**src/rtl/alu_ram_top_if.sv**
```systemverilog
// Operand/opcode/write bus of the register-file ALU tile, plus its registered result and flags.
interface alu_ram_top_if #(
  parameter int DATA_W = 8,
  parameter int ADDR_W = 4,
  parameter int SEL_W  = 3
);
  logic [DATA_W-1:0] data;
  logic              write_enable;
  logic [ADDR_W-1:0] addr_write;
  logic [ADDR_W-1:0] addr0;
  logic [ADDR_W-1:0] addr1;
  logic [SEL_W-1:0]  select;
  logic [DATA_W-1:0] result;
  logic              zero_flag;
  logic              carry_flag;

  modport master (
    output data, write_enable, addr_write, addr0, addr1, select,
    input  result, zero_flag, carry_flag
  );

  modport slave (
    input  data, write_enable, addr_write, addr0, addr1, select,
    output result, zero_flag, carry_flag
  );
endinterface

```
**src/rtl/alu_ram_top.sv**
```systemverilog
// Compute slice: 16x8 register file with two async read ports feeding an 8-bit ALU
// whose result and flags are registered. Writes land after the output register samples.
module alu_ram_top #(
  parameter int DATA_W = 8,
  parameter int ADDR_W = 4,
  parameter int SEL_W  = 3
) (
  input logic          clock,
  input logic          reset,
  alu_ram_top_if.slave bus
);
  localparam int DEPTH = 2 ** ADDR_W;

  localparam logic [SEL_W-1:0] OP_ADD = 3'd0;
  localparam logic [SEL_W-1:0] OP_SUB = 3'd1;
  localparam logic [SEL_W-1:0] OP_AND = 3'd2;
  localparam logic [SEL_W-1:0] OP_OR  = 3'd3;
  localparam logic [SEL_W-1:0] OP_XOR = 3'd4;
  localparam logic [SEL_W-1:0] OP_NOT = 3'd5;
  localparam logic [SEL_W-1:0] OP_SHL = 3'd6;
  localparam logic [SEL_W-1:0] OP_SHR = 3'd7;

  logic [DATA_W-1:0] mem [DEPTH];
  logic [DATA_W-1:0] op_a;
  logic [DATA_W-1:0] op_b;
  logic [DATA_W:0]   alu_out;  // {carry, res}

  assign op_a = mem[bus.addr0];
  assign op_b = mem[bus.addr1];

  always_comb begin
    alu_out = '0;
    case (bus.select)
      OP_ADD:  alu_out = {1'b0, op_a} + {1'b0, op_b};
      // Bit 8 of the widened difference is the borrow.
      OP_SUB:  alu_out = {1'b0, op_a} - {1'b0, op_b};
      OP_AND:  alu_out = {1'b0, op_a & op_b};
      OP_OR:   alu_out = {1'b0, op_a | op_b};
      OP_XOR:  alu_out = {1'b0, op_a ^ op_b};
      OP_NOT:  alu_out = {1'b0, ~op_a};
      OP_SHL:  alu_out = {op_a, 1'b0};
      OP_SHR:  alu_out = {op_a[0], 1'b0, op_a[DATA_W-1:1]};
      default: alu_out = '0;
    endcase
  end

  always_ff @(posedge clock) begin
    if (reset) begin
      for (int i = 0; i < DEPTH; i++) begin
        mem[i] <= '0;
      end
    end else if (bus.write_enable) begin
      mem[bus.addr_write] <= bus.data;
    end
  end

  always_ff @(posedge clock) begin
    if (reset) begin
      bus.result     <= '0;
      bus.zero_flag  <= 1'b1;
      bus.carry_flag <= 1'b0;
    end else begin
      bus.result     <= alu_out[DATA_W-1:0];
      bus.zero_flag  <= (alu_out[DATA_W-1:0] == '0);
      bus.carry_flag <= alu_out[DATA_W];
    end
  end
endmodule

```
**src/flat_wrapper.sv**
```systemverilog
// flat-port wrapper written by rule: the top's interface ports become plain ports
module alu_ram_top_flat 
#(
  parameter int DATA_W = 8,
  parameter int ADDR_W = 4,
  parameter int SEL_W  = 3
)
  (clock, reset, bus_data, bus_write_enable, bus_addr_write, bus_addr0, bus_addr1, bus_select, bus_result, bus_zero_flag, bus_carry_flag);
  alu_ram_top_if #(.DATA_W(DATA_W), .ADDR_W(ADDR_W), .SEL_W(SEL_W)) bus_i ();
  input logic clock;
  input logic reset;
  input wire logic [$bits(bus_i.data)-1:0] bus_data;
  input wire logic [$bits(bus_i.write_enable)-1:0] bus_write_enable;
  input wire logic [$bits(bus_i.addr_write)-1:0] bus_addr_write;
  input wire logic [$bits(bus_i.addr0)-1:0] bus_addr0;
  input wire logic [$bits(bus_i.addr1)-1:0] bus_addr1;
  input wire logic [$bits(bus_i.select)-1:0] bus_select;
  output wire logic [$bits(bus_i.result)-1:0] bus_result;
  output wire logic [$bits(bus_i.zero_flag)-1:0] bus_zero_flag;
  output wire logic [$bits(bus_i.carry_flag)-1:0] bus_carry_flag;
  assign bus_i.data = bus_data;
  assign bus_i.write_enable = bus_write_enable;
  assign bus_i.addr_write = bus_addr_write;
  assign bus_i.addr0 = bus_addr0;
  assign bus_i.addr1 = bus_addr1;
  assign bus_i.select = bus_select;
  assign bus_result = bus_i.result;
  assign bus_zero_flag = bus_i.zero_flag;
  assign bus_carry_flag = bus_i.carry_flag;
  alu_ram_top #(.DATA_W(DATA_W), .ADDR_W(ADDR_W), .SEL_W(SEL_W)) u_core (.clock(clock), .reset(reset), .bus(bus_i));
endmodule
```
**config.mk**
```make
export PLATFORM = asap7
export DESIGN_NAME = alu_ram_top_flat
export DESIGN_NICKNAME = d
export VERILOG_FILES = /design/src/rtl/alu_ram_top_if.sv /design/src/rtl/alu_ram_top.sv /design/src/flat_wrapper.sv
export SDC_FILE = /design/constraint.sdc
export NUM_CORES = 1
export LEC_CHECK = 0
export BUFFER_PORTS_ARGS = -buffer_cell BUFx3_ASAP7_75t_R
export CORE_ASPECT_RATIO = 1.5
export CORE_MARGIN = 1.2
export CORE_UTILIZATION = 40
export CORNER = TC
export CTS_BUF_LIST = BUFx8_ASAP7_75t_R
export CTS_CLUSTER_SIZE = 14
export DETAILED_ROUTE_END_ITERATION = 10
export PLACE_DENSITY = 0.56
export SLEW_MARGIN = 20
export SYNTH_ARGS = -nofsm -noshare
export SYNTH_HDL_FRONTEND = slang
export SYNTH_SLANG_ARGS = --single-unit
```
**constraint.sdc**
```tcl
# times in ps, capacitances in fF
create_clock -name clock -period 790 [get_ports clock]
set_clock_uncertainty 15 [all_clocks]
set_input_delay 197.5 -clock clock [delete_from_list [all_inputs] [get_ports clock]]
set_output_delay 197.5 -clock clock [all_outputs]
set_load 1 [all_outputs]
```
==> impl_metrics.yaml, run 1 <==
layout:
  fin_nets: 1219
  final_util: 0.425
  area_growth_syn_to_layout_pct: 4.54
  num_antenna_cells: 0
  drive_gt1_frac: 0.341
  fillers: 1822
worst_setup_path:
  reg2reg_slack_ps: 173
  cp_data_required_time_ps: 831
  start_kind: "input port"
  crit_family: "compound AO/OA/AOI/OAI gates"
  rr_worst_depth: 16
  crit_chain: "BUFx3 -> INVx3 -> AO21x1 -> AO22x1 -> OR3x1 -> AO21x1 -> XOR2x2 -> FAx1 -> AND3x1 -> AO32x1 -> AO221x1 -> OR4x1 -> OA211x2 -> OR5x1 -> AO21x1 -> OA21x2 -> OA211x2"
  worst_r2r_endpoint: "u_core.bus.zero_flag"
  cp.buffers_inverters: 2
  worst_setup_path_end_kind: "flop"
  critPathKind: "in -> reg"
  arrival_ps: 783
  crit_path_frequent_cell: "AO21x1"
  crit_slowest_cell: "OR5x1"
  r2r_start: "u_core.mem[15][0]"
  path_max_fanout: 22
  cp_slowest_stage_delay_ps: 61
yosys:
  syn_inst: 1216
  syn_avg_cell_area_sq_um: 0.116
  yosysWarnings: 1
  ys_top_cells_by_count: "DFFHQNx1, INVx1, NAND2x1"
  synth_top_area_cell: "DFFHQNx1"
  synth_fp_nets: 1244
  synth_top_area_share: 0.285
  synthFlopType: "DFFHQNx1"
  synth_top_cells_by_area: "DFFHQNx1, OA211x2, OA21x2, NAND2x1, AO21x1"
  ys_ff_latch: 138
  syn_area_sq_um: 141
  synth_cell_types: 41
  ys_seq_area_frac: 0.285
  synthArstFlopShare: 0
  synth.most_common_cell: "DFFHQNx1"
floorplanning:
  die_area_sq_um: 450
  die_h_um: 25.4
  coreArea_sq_um: 347
  start_util: 0.407
  ios: 36
  rows: 84
  die_x_um: 17.7
place:
  dpl.hpwl_um: 2590
  place_ws_ps: -11.3
  place_congestion: 0.569
  io_buffers: 35
timing:
  hold_ws_ps: 52.3
  setup_violations: 0
  timing_hold_violations_final: 0
  worst_slack_ps: 48.8
  maxSlewHeadroom: 0.389
  rsz0062_at_grt: "false"
  worst_slew_pin_slew_ps: 196
  finalMaxSlewViolations: 0
  finalCriticalPeriod_ps: 741
  fin_crit_sh: 0.938
  fmax_ghz: 1.35
global_routing:
  global_route.usage.m2: 0.204
  track_usage: 0.0965
  grt_pass1_vias: 9395
  grt_pass1_wl_um: 5400
  grt-busiest-layer: "M3"
  grt_overflow: 0
  grt_max_degree: 61
  m4_usage: 0.0164
  grtUsagem3: 0.220
min_path:
  worstHoldPathType: "reg -> reg"
  worstHoldStart: "u_core.mem[0][6]"
  hold-path-endpoint: "u_core.mem[0][6]"
  min_delay_path_depth: 2
pwr:
  leakage_nw: 132
  vdd_drop_max_mv: 1.23
  finalPower_w: 0.000538
  powerDensity_nw_per_um2: 3650
drt:
  routedWlPerCell_um: 2.67
  num_vias: 10801
  viasPerCell: 7.87
  drc: 0
  dr.pass1.iters: 4
  routed_wirelength_um: 3660
  drtIter0Drc: 239
  drt.antenna.violating_nets: 0
cts:
  ctsHoldBuffers: 0
  clkSinkCount: 138
  cts-root-buf: "BUFx8"
  clk_pin_slew_ps: 16
  cts_setup_buffers: 0
  cts_made_buffers: 17
  tritoncts: "done"
  cts-htree-levels: 4
  cts_resized: 0
  cts_buffer_depth: 2
  insertion_delay_ps: 66
status:
  status: "completed"
job:
  maxCapViolations: 0
state kept, by name, summed over array words and instances (netlist names):
register / cells
u_core.mem: 128
u_core.bus.carry_flag: 1
u_core.bus.result: 8
u_core.bus.zero_flag: 1
worst register-to-register path, stage delays in order, from the launching register on:
cell and delay, ps:
DFFHQNx1 64, AND2x2 30, AO21x1 21, AO22x1 32
OR3x1 35, AO21x1 25, XOR2x2 36, FAx1 28
AND3x1 26, AO32x1 31, AO221x1 31, OR4x1 45
OA211x2 40, OR5x1 61, AO21x1 30, OA21x2 25
OA211x2 37
metal layers:
layer | wire [um] | share of wire
M7 | 0 | 0
M6 | 0 | 0
M5 | 64 | 0.018
M4 | 228 | 0.062
M3 | 2000 | 0.55
M2 | 1360 | 0.37
per-stage QoR:
stage               TNS [ps]  std cells  cell area, sq um
floorplan                  0       1216               141
global placement       -8.70       1340               143
detailed placement     -19.0       1340               143
CTS                        0       1372               147
global route               0       1372               147
finish                     0       1372               147
kinds of logic after synthesis:
logic type,synth area share
flops,0.285
simple gates,0.218
buf+inv,0.104
xor+xnor,0.0205
compound gates,0.363
fa+ha+maj,0.00941
layout by cell type (no fill, tap or decap), types with 2 or more instances in the layout:
cell type | Yosys | final
INVx1 | 135 | 138
DFFHQNx1 | 138 | 138
NAND2x1 | 121 | 121
OA21x2 | 110 | 110
OA211x2 | 107 | 107
AO21x1 | 90 | 90
OR3x1 | 85 | 85
BUFx3 | 6 | 67
OAI21x1 | 64 | 64
AO32x1 | 46 | 46
AND2x2 | 45 | 45
AND3x1 | 31 | 31
NOR2x1 | 27 | 27
BUFx8 | 0 | 18
XNOR2x2 | 12 | 12
AO22x1 | 11 | 11
OR2x2 | 11 | 11
AOI211x1 | 8 | 8
AND4x1 | 8 | 8
MAJx2 | 7 | 7
XOR2x2 | 6 | 6
NOR3x1 | 6 | 6
INVx3 | 1 | 5
AOI21x1 | 5 | 5
INVx2 | 1 | 4
OR4x1 | 4 | 4
AO221x1 | 4 | 4
OA31x2 | 4 | 4
OA33x2 | 3 | 3
AND5x1 | 2 | 2
AO31x2 | 2 | 2
OA22x2 | 2 | 2
FAx1 | 2 | 2
INVx5 | 0 | 2
where the power goes:
part | switching, W | internal, W
clock | 0.0000849 | 0.0000835
combinational | 0.0000776 | 0.0000710
sequential | 0.00000405 | 0.000216
worst max path at each step:
stage	start	end	depth (start not counted)
floorplan	bus_addr0[1]	u_core.bus.carry_flag	19
global placement	bus_addr1[0]	u_core.bus.carry_flag	17
detailed placement	bus_addr1[0]	u_core.bus.carry_flag	17
CTS	bus_addr1[0]	u_core.bus.zero_flag	17
global route	bus_addr1[0]	u_core.bus.zero_flag	17
finish	bus_addr1[0]	u_core.bus.zero_flag	17
area by class of cell:
cell class	count	area, sq um	share of cell area
multi-input combinational	829	86.1	0.584
clock inverter	14	1.01	0.00682
sequential	138	40.2	0.273
clock buffer	18	3.15	0.0214
inverter	137	6.04	0.0409
tap	168	4.90	0.0332
timing repair buffer	68	6.01	0.0407
Note: power is estimated with default switching activity, not from simulation.
==> run 2, diff against run 1 <==
--- a/config.mk
+++ b/config.mk
@@ -10,7 +10,7 @@
 export CORE_MARGIN = 1.2
 export CORE_UTILIZATION = 40
 export CORNER = TC
-export CTS_BUF_LIST = BUFx8_ASAP7_75t_R
+export CTS_BUF_LIST = BUFx4_ASAP7_75t_R
 export CTS_CLUSTER_SIZE = 14
 export DETAILED_ROUTE_END_ITERATION = 10
 export PLACE_DENSITY = 0.56
==> run 2 against run 1 <==
  * Routed wire length is 0.11% higher
  * Combinational power barely moved
  * Cell count stayed put
  * Sequential share of layout area up 0.22 points
  * Clock power shrank 21%
  * Core utilization decreased by 0.34 points
  * Critical path type unchanged
  * Highest routed layer unchanged
==> impl_metrics.yaml, run 2 (synthesis results as in run 1) <==
status:
  status: "completed"
cts:
  cts-htree-levels: 4
  clk_pin_slew_ps: 24
  cts_resized: 0
  cts_made_buffers: 17
  tritoncts: "done"
  insertion_delay_ps: 79
  cts-root-buf: "BUFx4"
  cts_setup_buffers: 0
  ctsHoldBuffers: 0
  cts_buffer_depth: 2
  clkSinkCount: 138
timing:
  setup_violations: 0
  worst_slew_pin_slew_ps: 195
  hold_ws_ps: 52.0
  fin_crit_sh: 0.920
  worst_slack_ps: 62.9
  finalCriticalPeriod_ps: 727
  rsz0062_at_grt: "false"
  fmax_ghz: 1.38
  maxSlewHeadroom: 0.391
  timing_hold_violations_final: 0
  finalMaxSlewViolations: 0
worst_setup_path:
  path_max_fanout: 22
  cp.buffers_inverters: 2
  crit_slowest_cell: "OR5x1"
  worst_setup_path_end_kind: "flop"
  cp_slowest_stage_delay_ps: 61
  reg2reg_slack_ps: 173
  critPathKind: "in -> reg"
  arrival_ps: 783
  cp_data_required_time_ps: 846
  crit_family: "compound AO/OA/AOI/OAI gates"
  crit_chain: "BUFx3 -> INVx3 -> AO21x1 -> AO22x1 -> OR3x1 -> AO21x1 -> XOR2x2 -> FAx1 -> AND3x1 -> AO32x1 -> AO221x1 -> OR4x1 -> OA211x2 -> OR5x1 -> AO21x1 -> OA21x2 -> OA211x2"
  crit_path_frequent_cell: "AO21x1"
  start_kind: "input port"
pwr:
  leakage_nw: 130
  p_int_w: 0.000337
  sw_frac_of_total: 0.326
  clock_power_share: 0.265
  finalPower_w: 0.000500
  p_sw_w: 0.000163
  p_comb_frac: 0.298
  powerDensity_nw_per_um2: 3420
  pwr-share-seq: 0.437
  vdd_drop_max_mv: 0.996
drt:
  drt.antenna.violating_nets: 0
  dr.pass1.iters: 4
  num_vias: 10786
  routedWlPerCell_um: 2.67
  viasPerCell: 7.86
  drtIter0Drc: 251
  drc: 0
  routed_wirelength_um: 3660
place:
  place_ws_ps: -11.3
  post_dp_cell_area_sq_um: 143
  dp.cells: 1340
  dpl.hpwl_um: 2590
  io_buffers: 35
  place_congestion: 0.569
layout:
  layout_commonest_cell: "DFFHQNx1"
  fillers: 1815
  num_antenna_cells: 0
  largest_reg_flops: 128
  finalNonFillerCells: 1372
  area_growth_syn_to_layout_pct: 3.70
  register_area_sq_um: 40.2
  top_regs: "u_core.mem (128), u_core.bus.result (8)"
  stdcell_area_sq_um: 146
  drive_gt1_frac: 0.343
  fin_nets: 1219
  final_cell_mix: "DFFHQNx1, INVx1, NAND2x1"
  top_register: "u_core.mem"
  multiInputGateArea_sq_um: 86.1
floorplanning:
  die_h_um: 25.4
  ios: 36
  rows: 84
  coreArea_sq_um: 347
  start_util: 0.407
  die_area_sq_um: 450
  die_x_um: 17.7
job:
  maxCapViolations: 0
global_routing:
  grt_pass1_wl_um: 5390
  grt_pass1_vias: 9381
  grt_overflow: 0
  grt_max_degree: 61
  track_usage: 0.0964
min_path:
  worstHoldPathType: "reg -> reg"
run 2: worst paths after layout:
| check | startpoint | to | cells past startpoint |
|---|---|---|---|
| worst max-delay path | bus_addr1[0] | u_core.bus.zero_flag | 17 |
| worst min-delay path | u_core.mem[0][6] | u_core.mem[0][6] | 2 |
| worst max register to register | u_core.mem[15][0] | u_core.bus.zero_flag | 16 |
| worst min register to register | u_core.mem[0][6] | u_core.mem[0][6] | 2 |
run 2: stage by stage:
stage / utilization / setup TNS (ps)
after floorplan: - / 0
after global placement: 0.413 / -8.70
after detailed placement: 0.413 / -19.0
after CTS: 0.422 / 0
after global routing: 0.422 / 0
final: 0.422 / 0
run 2: power groups by stage:
stage	Combinational [W]	Clock, W	Sequential [W]
finish	0.000149	0.000133	0.000219
global route	0.000155	0.000142	0.000219
CTS	0.000149	0.000135	0.000219
detailed placement	0.000149	0	0.000228
global placement	0.000148	0	0.000228
floorplan	0.000127	0	0.000227
run 2: tightest hold or removal path, stage by stage (launching register included):
cell and delay, ps:
DFFHQNx1 57, OAI21x1 10, OA21x2 16
run 2: cell type report:
type / instances / area share
Sequential cell: 138 / 0.275
Clock inverter: 12 / 0.00638
Timing Repair Buffer: 68 / 0.0411
Multi-Input combinational cell: 829 / 0.589
Inverter: 137 / 0.0413
Clock buffer: 20 / 0.0140
Tap cell: 168 / 0.0335
run 2: per-layer routing:
metal  GRT usage  wire (um)
M4        0.0167        219
M3         0.220       2010
M5        0.0211         64
M2         0.203       1370
M7             0          0
M6             0          0
==> run 3, diff against run 2 <==
--- a/config.mk
+++ b/config.mk
@@ -8,12 +8,12 @@
 export BUFFER_PORTS_ARGS = -buffer_cell BUFx3_ASAP7_75t_R
 export CORE_ASPECT_RATIO = 1.5
 export CORE_MARGIN = 1.2
-export CORE_UTILIZATION = 40
+export CORE_UTILIZATION = 55
 export CORNER = TC
 export CTS_BUF_LIST = BUFx4_ASAP7_75t_R
 export CTS_CLUSTER_SIZE = 14
 export DETAILED_ROUTE_END_ITERATION = 10
-export PLACE_DENSITY = 0.56
+export PLACE_DENSITY = 0.73
 export SLEW_MARGIN = 20
 export SYNTH_ARGS = -nofsm -noshare
 export SYNTH_HDL_FRONTEND = slang
==> run 3 against run 2 <==
  * Worst hold slack worse by 0.056 ps
  * Register-to-register slack worse by 2 ps
  * Die area is 24% lower
  * Combinational power hardly changed
  * First-iteration DRC count is 39% higher
  * Setup slack better by 12 ps
  * Count of clock-buffer cells in the layout is 1 higher
  * Sequential cell count stayed put
  * Sequential power hardly changed
  * Final area is 0.63% lower
  * Non-clock buffer count is 2 lower
==> impl_metrics.yaml, run 3 (synthesis results as in run 1) <==
status:
  status: "completed"
global_routing:
  grt_max_degree: 55
  grt_pass1_wl_um: 5130
  grt_overflow: 0
  track_usage: 0.118
  grt_pass1_vias: 9768
pwr:
  p_int_w: 0.000336
  p_comb_frac: 0.299
  vdd_drop_max_mv: 1.11
  clock_power_share: 0.258
  sw_frac_of_total: 0.319
  p_sw_w: 0.000158
  powerDensity_nw_per_um2: 3400
  pwr-share-seq: 0.443
  leakage_nw: 129
drt:
  wl_m3_um: 1800
  wl_m4_um: 298
  routed_wirelength_um: 3340
  routedWlPerCell_um: 2.48
  wl_m2_um: 1170
  viasPerCell: 8.23
  num_vias: 11076
  drtIter0Drc: 348
  dr.pass1.iters: 4
  drc: 0
  drt.antenna.violating_nets: 0
cts:
  cts-htree-levels: 4
  clkSinkCount: 138
  cts_resized: 0
  cts-root-buf: "BUFx4"
  tritoncts: "done"
  clk_pin_slew_ps: 25
  cts_setup_buffers: 0
  cts_made_buffers: 17
  ctsHoldBuffers: 0
  cts_buffer_depth: 2
  insertion_delay_ps: 80
worst_setup_path:
  start_kind: "input port"
  cp_data_required_time_ps: 845
  path_max_fanout: 19
  arrival_ps: 771
  critPathKind: "in -> reg"
  worst_setup_path_end_kind: "flop"
timing:
  fin_crit_sh: 0.905
  finalCriticalPeriod_ps: 715
  maxSlewHeadroom: 0.259
  timing_hold_violations_final: 0
  fmax_ghz: 1.40
  setup-tns-final_ps: 0
  finalMaxSlewViolations: 0
  setup_violations: 0
  worst_slew_pin_slew_ps: 237
  rsz0062_at_grt: "false"
min_path:
  worstHoldPathType: "reg -> reg"
layout:
  num_antenna_cells: 0
  area_growth_syn_to_layout_pct: 3.05
  final_cell_mix: "DFFHQNx1, INVx1, NAND2x1"
  layout_commonest_cell: "DFFHQNx1"
  final_util: 0.574
  fin_nets: 1217
  top_regs: "u_core.mem (128), u_core.bus.result (8)"
  largest_reg_flops: 128
  top_register: "u_core.mem"
  drive_gt1_frac: 0.341
floorplanning:
  ios: 36
  coreArea_sq_um: 253
  start_util: 0.557
  die_x_um: 15.5
  die_area_sq_um: 341
  die_h_um: 22.0
  rows: 72
job:
  maxCapViolations: 0
place:
  io_buffers: 35
  place_congestion: 0.602
  dpl.hpwl_um: 2410
run 3: cell count changes in the layout (fill, tap and decap cells not counted), sizes merged:
cell,change
INV,-2
BUF,-1
run 3: critical path, cell delays in order:
cell and delay, ps:
BUFx3 31, INVx3 33, AO21x1 29, AO22x1 31, OR3x1 35, AO21x1 26
XOR2x2 36, FAx1 24, AND3x1 24, AO32x1 30, AO221x1 30, OR4x1 47
OA211x2 40, OR5x1 60, AO21x1 29, OA21x2 24, OA211x2 37
run 3: power groups by stage:
stage	sequential, W	combinational [W]	clock, W
CTS	0.000219	0.000147	0.000128
finish	0.000219	0.000148	0.000127
floorplan	0.000227	0.000127	0
global route	0.000219	0.000154	0.000134
global placement	0.000228	0.000145	0
detailed placement	0.000228	0.000147	0
run 3: worst paths after layout:
check                    start                    to  slack, ps  cells past startpoint
max               bus_addr1[0]  u_core.bus.zero_flag         75                     17
min           u_core.mem[0][6]      u_core.mem[0][6]         52                      2
max reg2reg  u_core.mem[13][0]  u_core.bus.zero_flag        172                     16
min reg2reg   u_core.mem[0][6]      u_core.mem[0][6]         52                      2
run 3: area by class of cell:
class / count / area, sq um
Clock buffer: 21 / 2.14
Clock inverter: 10 / 0.671
Fill cell: 1431 / 108
Inverter: 137 / 6.04
Multi-Input combinational cell: 829 / 86.1
Sequential cell: 138 / 40.2
Tap cell: 144 / 4.20
Timing Repair Buffer: 66 / 5.95
run 3: per-stage QoR:
| step | instances | cell area, sq um | power [W] | hold slack (ps) | setup slack (ps) |
|---|---|---|---|---|---|
| final | 1345 | 145 | 0.000494 | 51.9 | 74.7 |
| after global routing | 1345 | 145 | 0.000507 | 54.2 | 67.1 |
| after CTS | 1345 | 145 | 0.000494 | 52.0 | 84.3 |
| after detailed placement | 1314 | 143 | 0.000374 | 52.2 | 1.45 |
| after global placement | 1314 | 143 | 0.000373 | 52.0 | 5.31 |
| after floorplan | 1216 | 141 | 0.000354 | 50.9 | 0.550 |
run 3: routing by layer:
metal  global-route usage  part of all wire  vias to the layer above
M7                      0                 0                        -
M6                      0           0.00090                        0
M5                 0.0242             0.019                        2
M4                 0.0266             0.089                       72
M3                  0.266              0.54                      718
M2                  0.250              0.35                     6063
M1                      -                 -                     4221
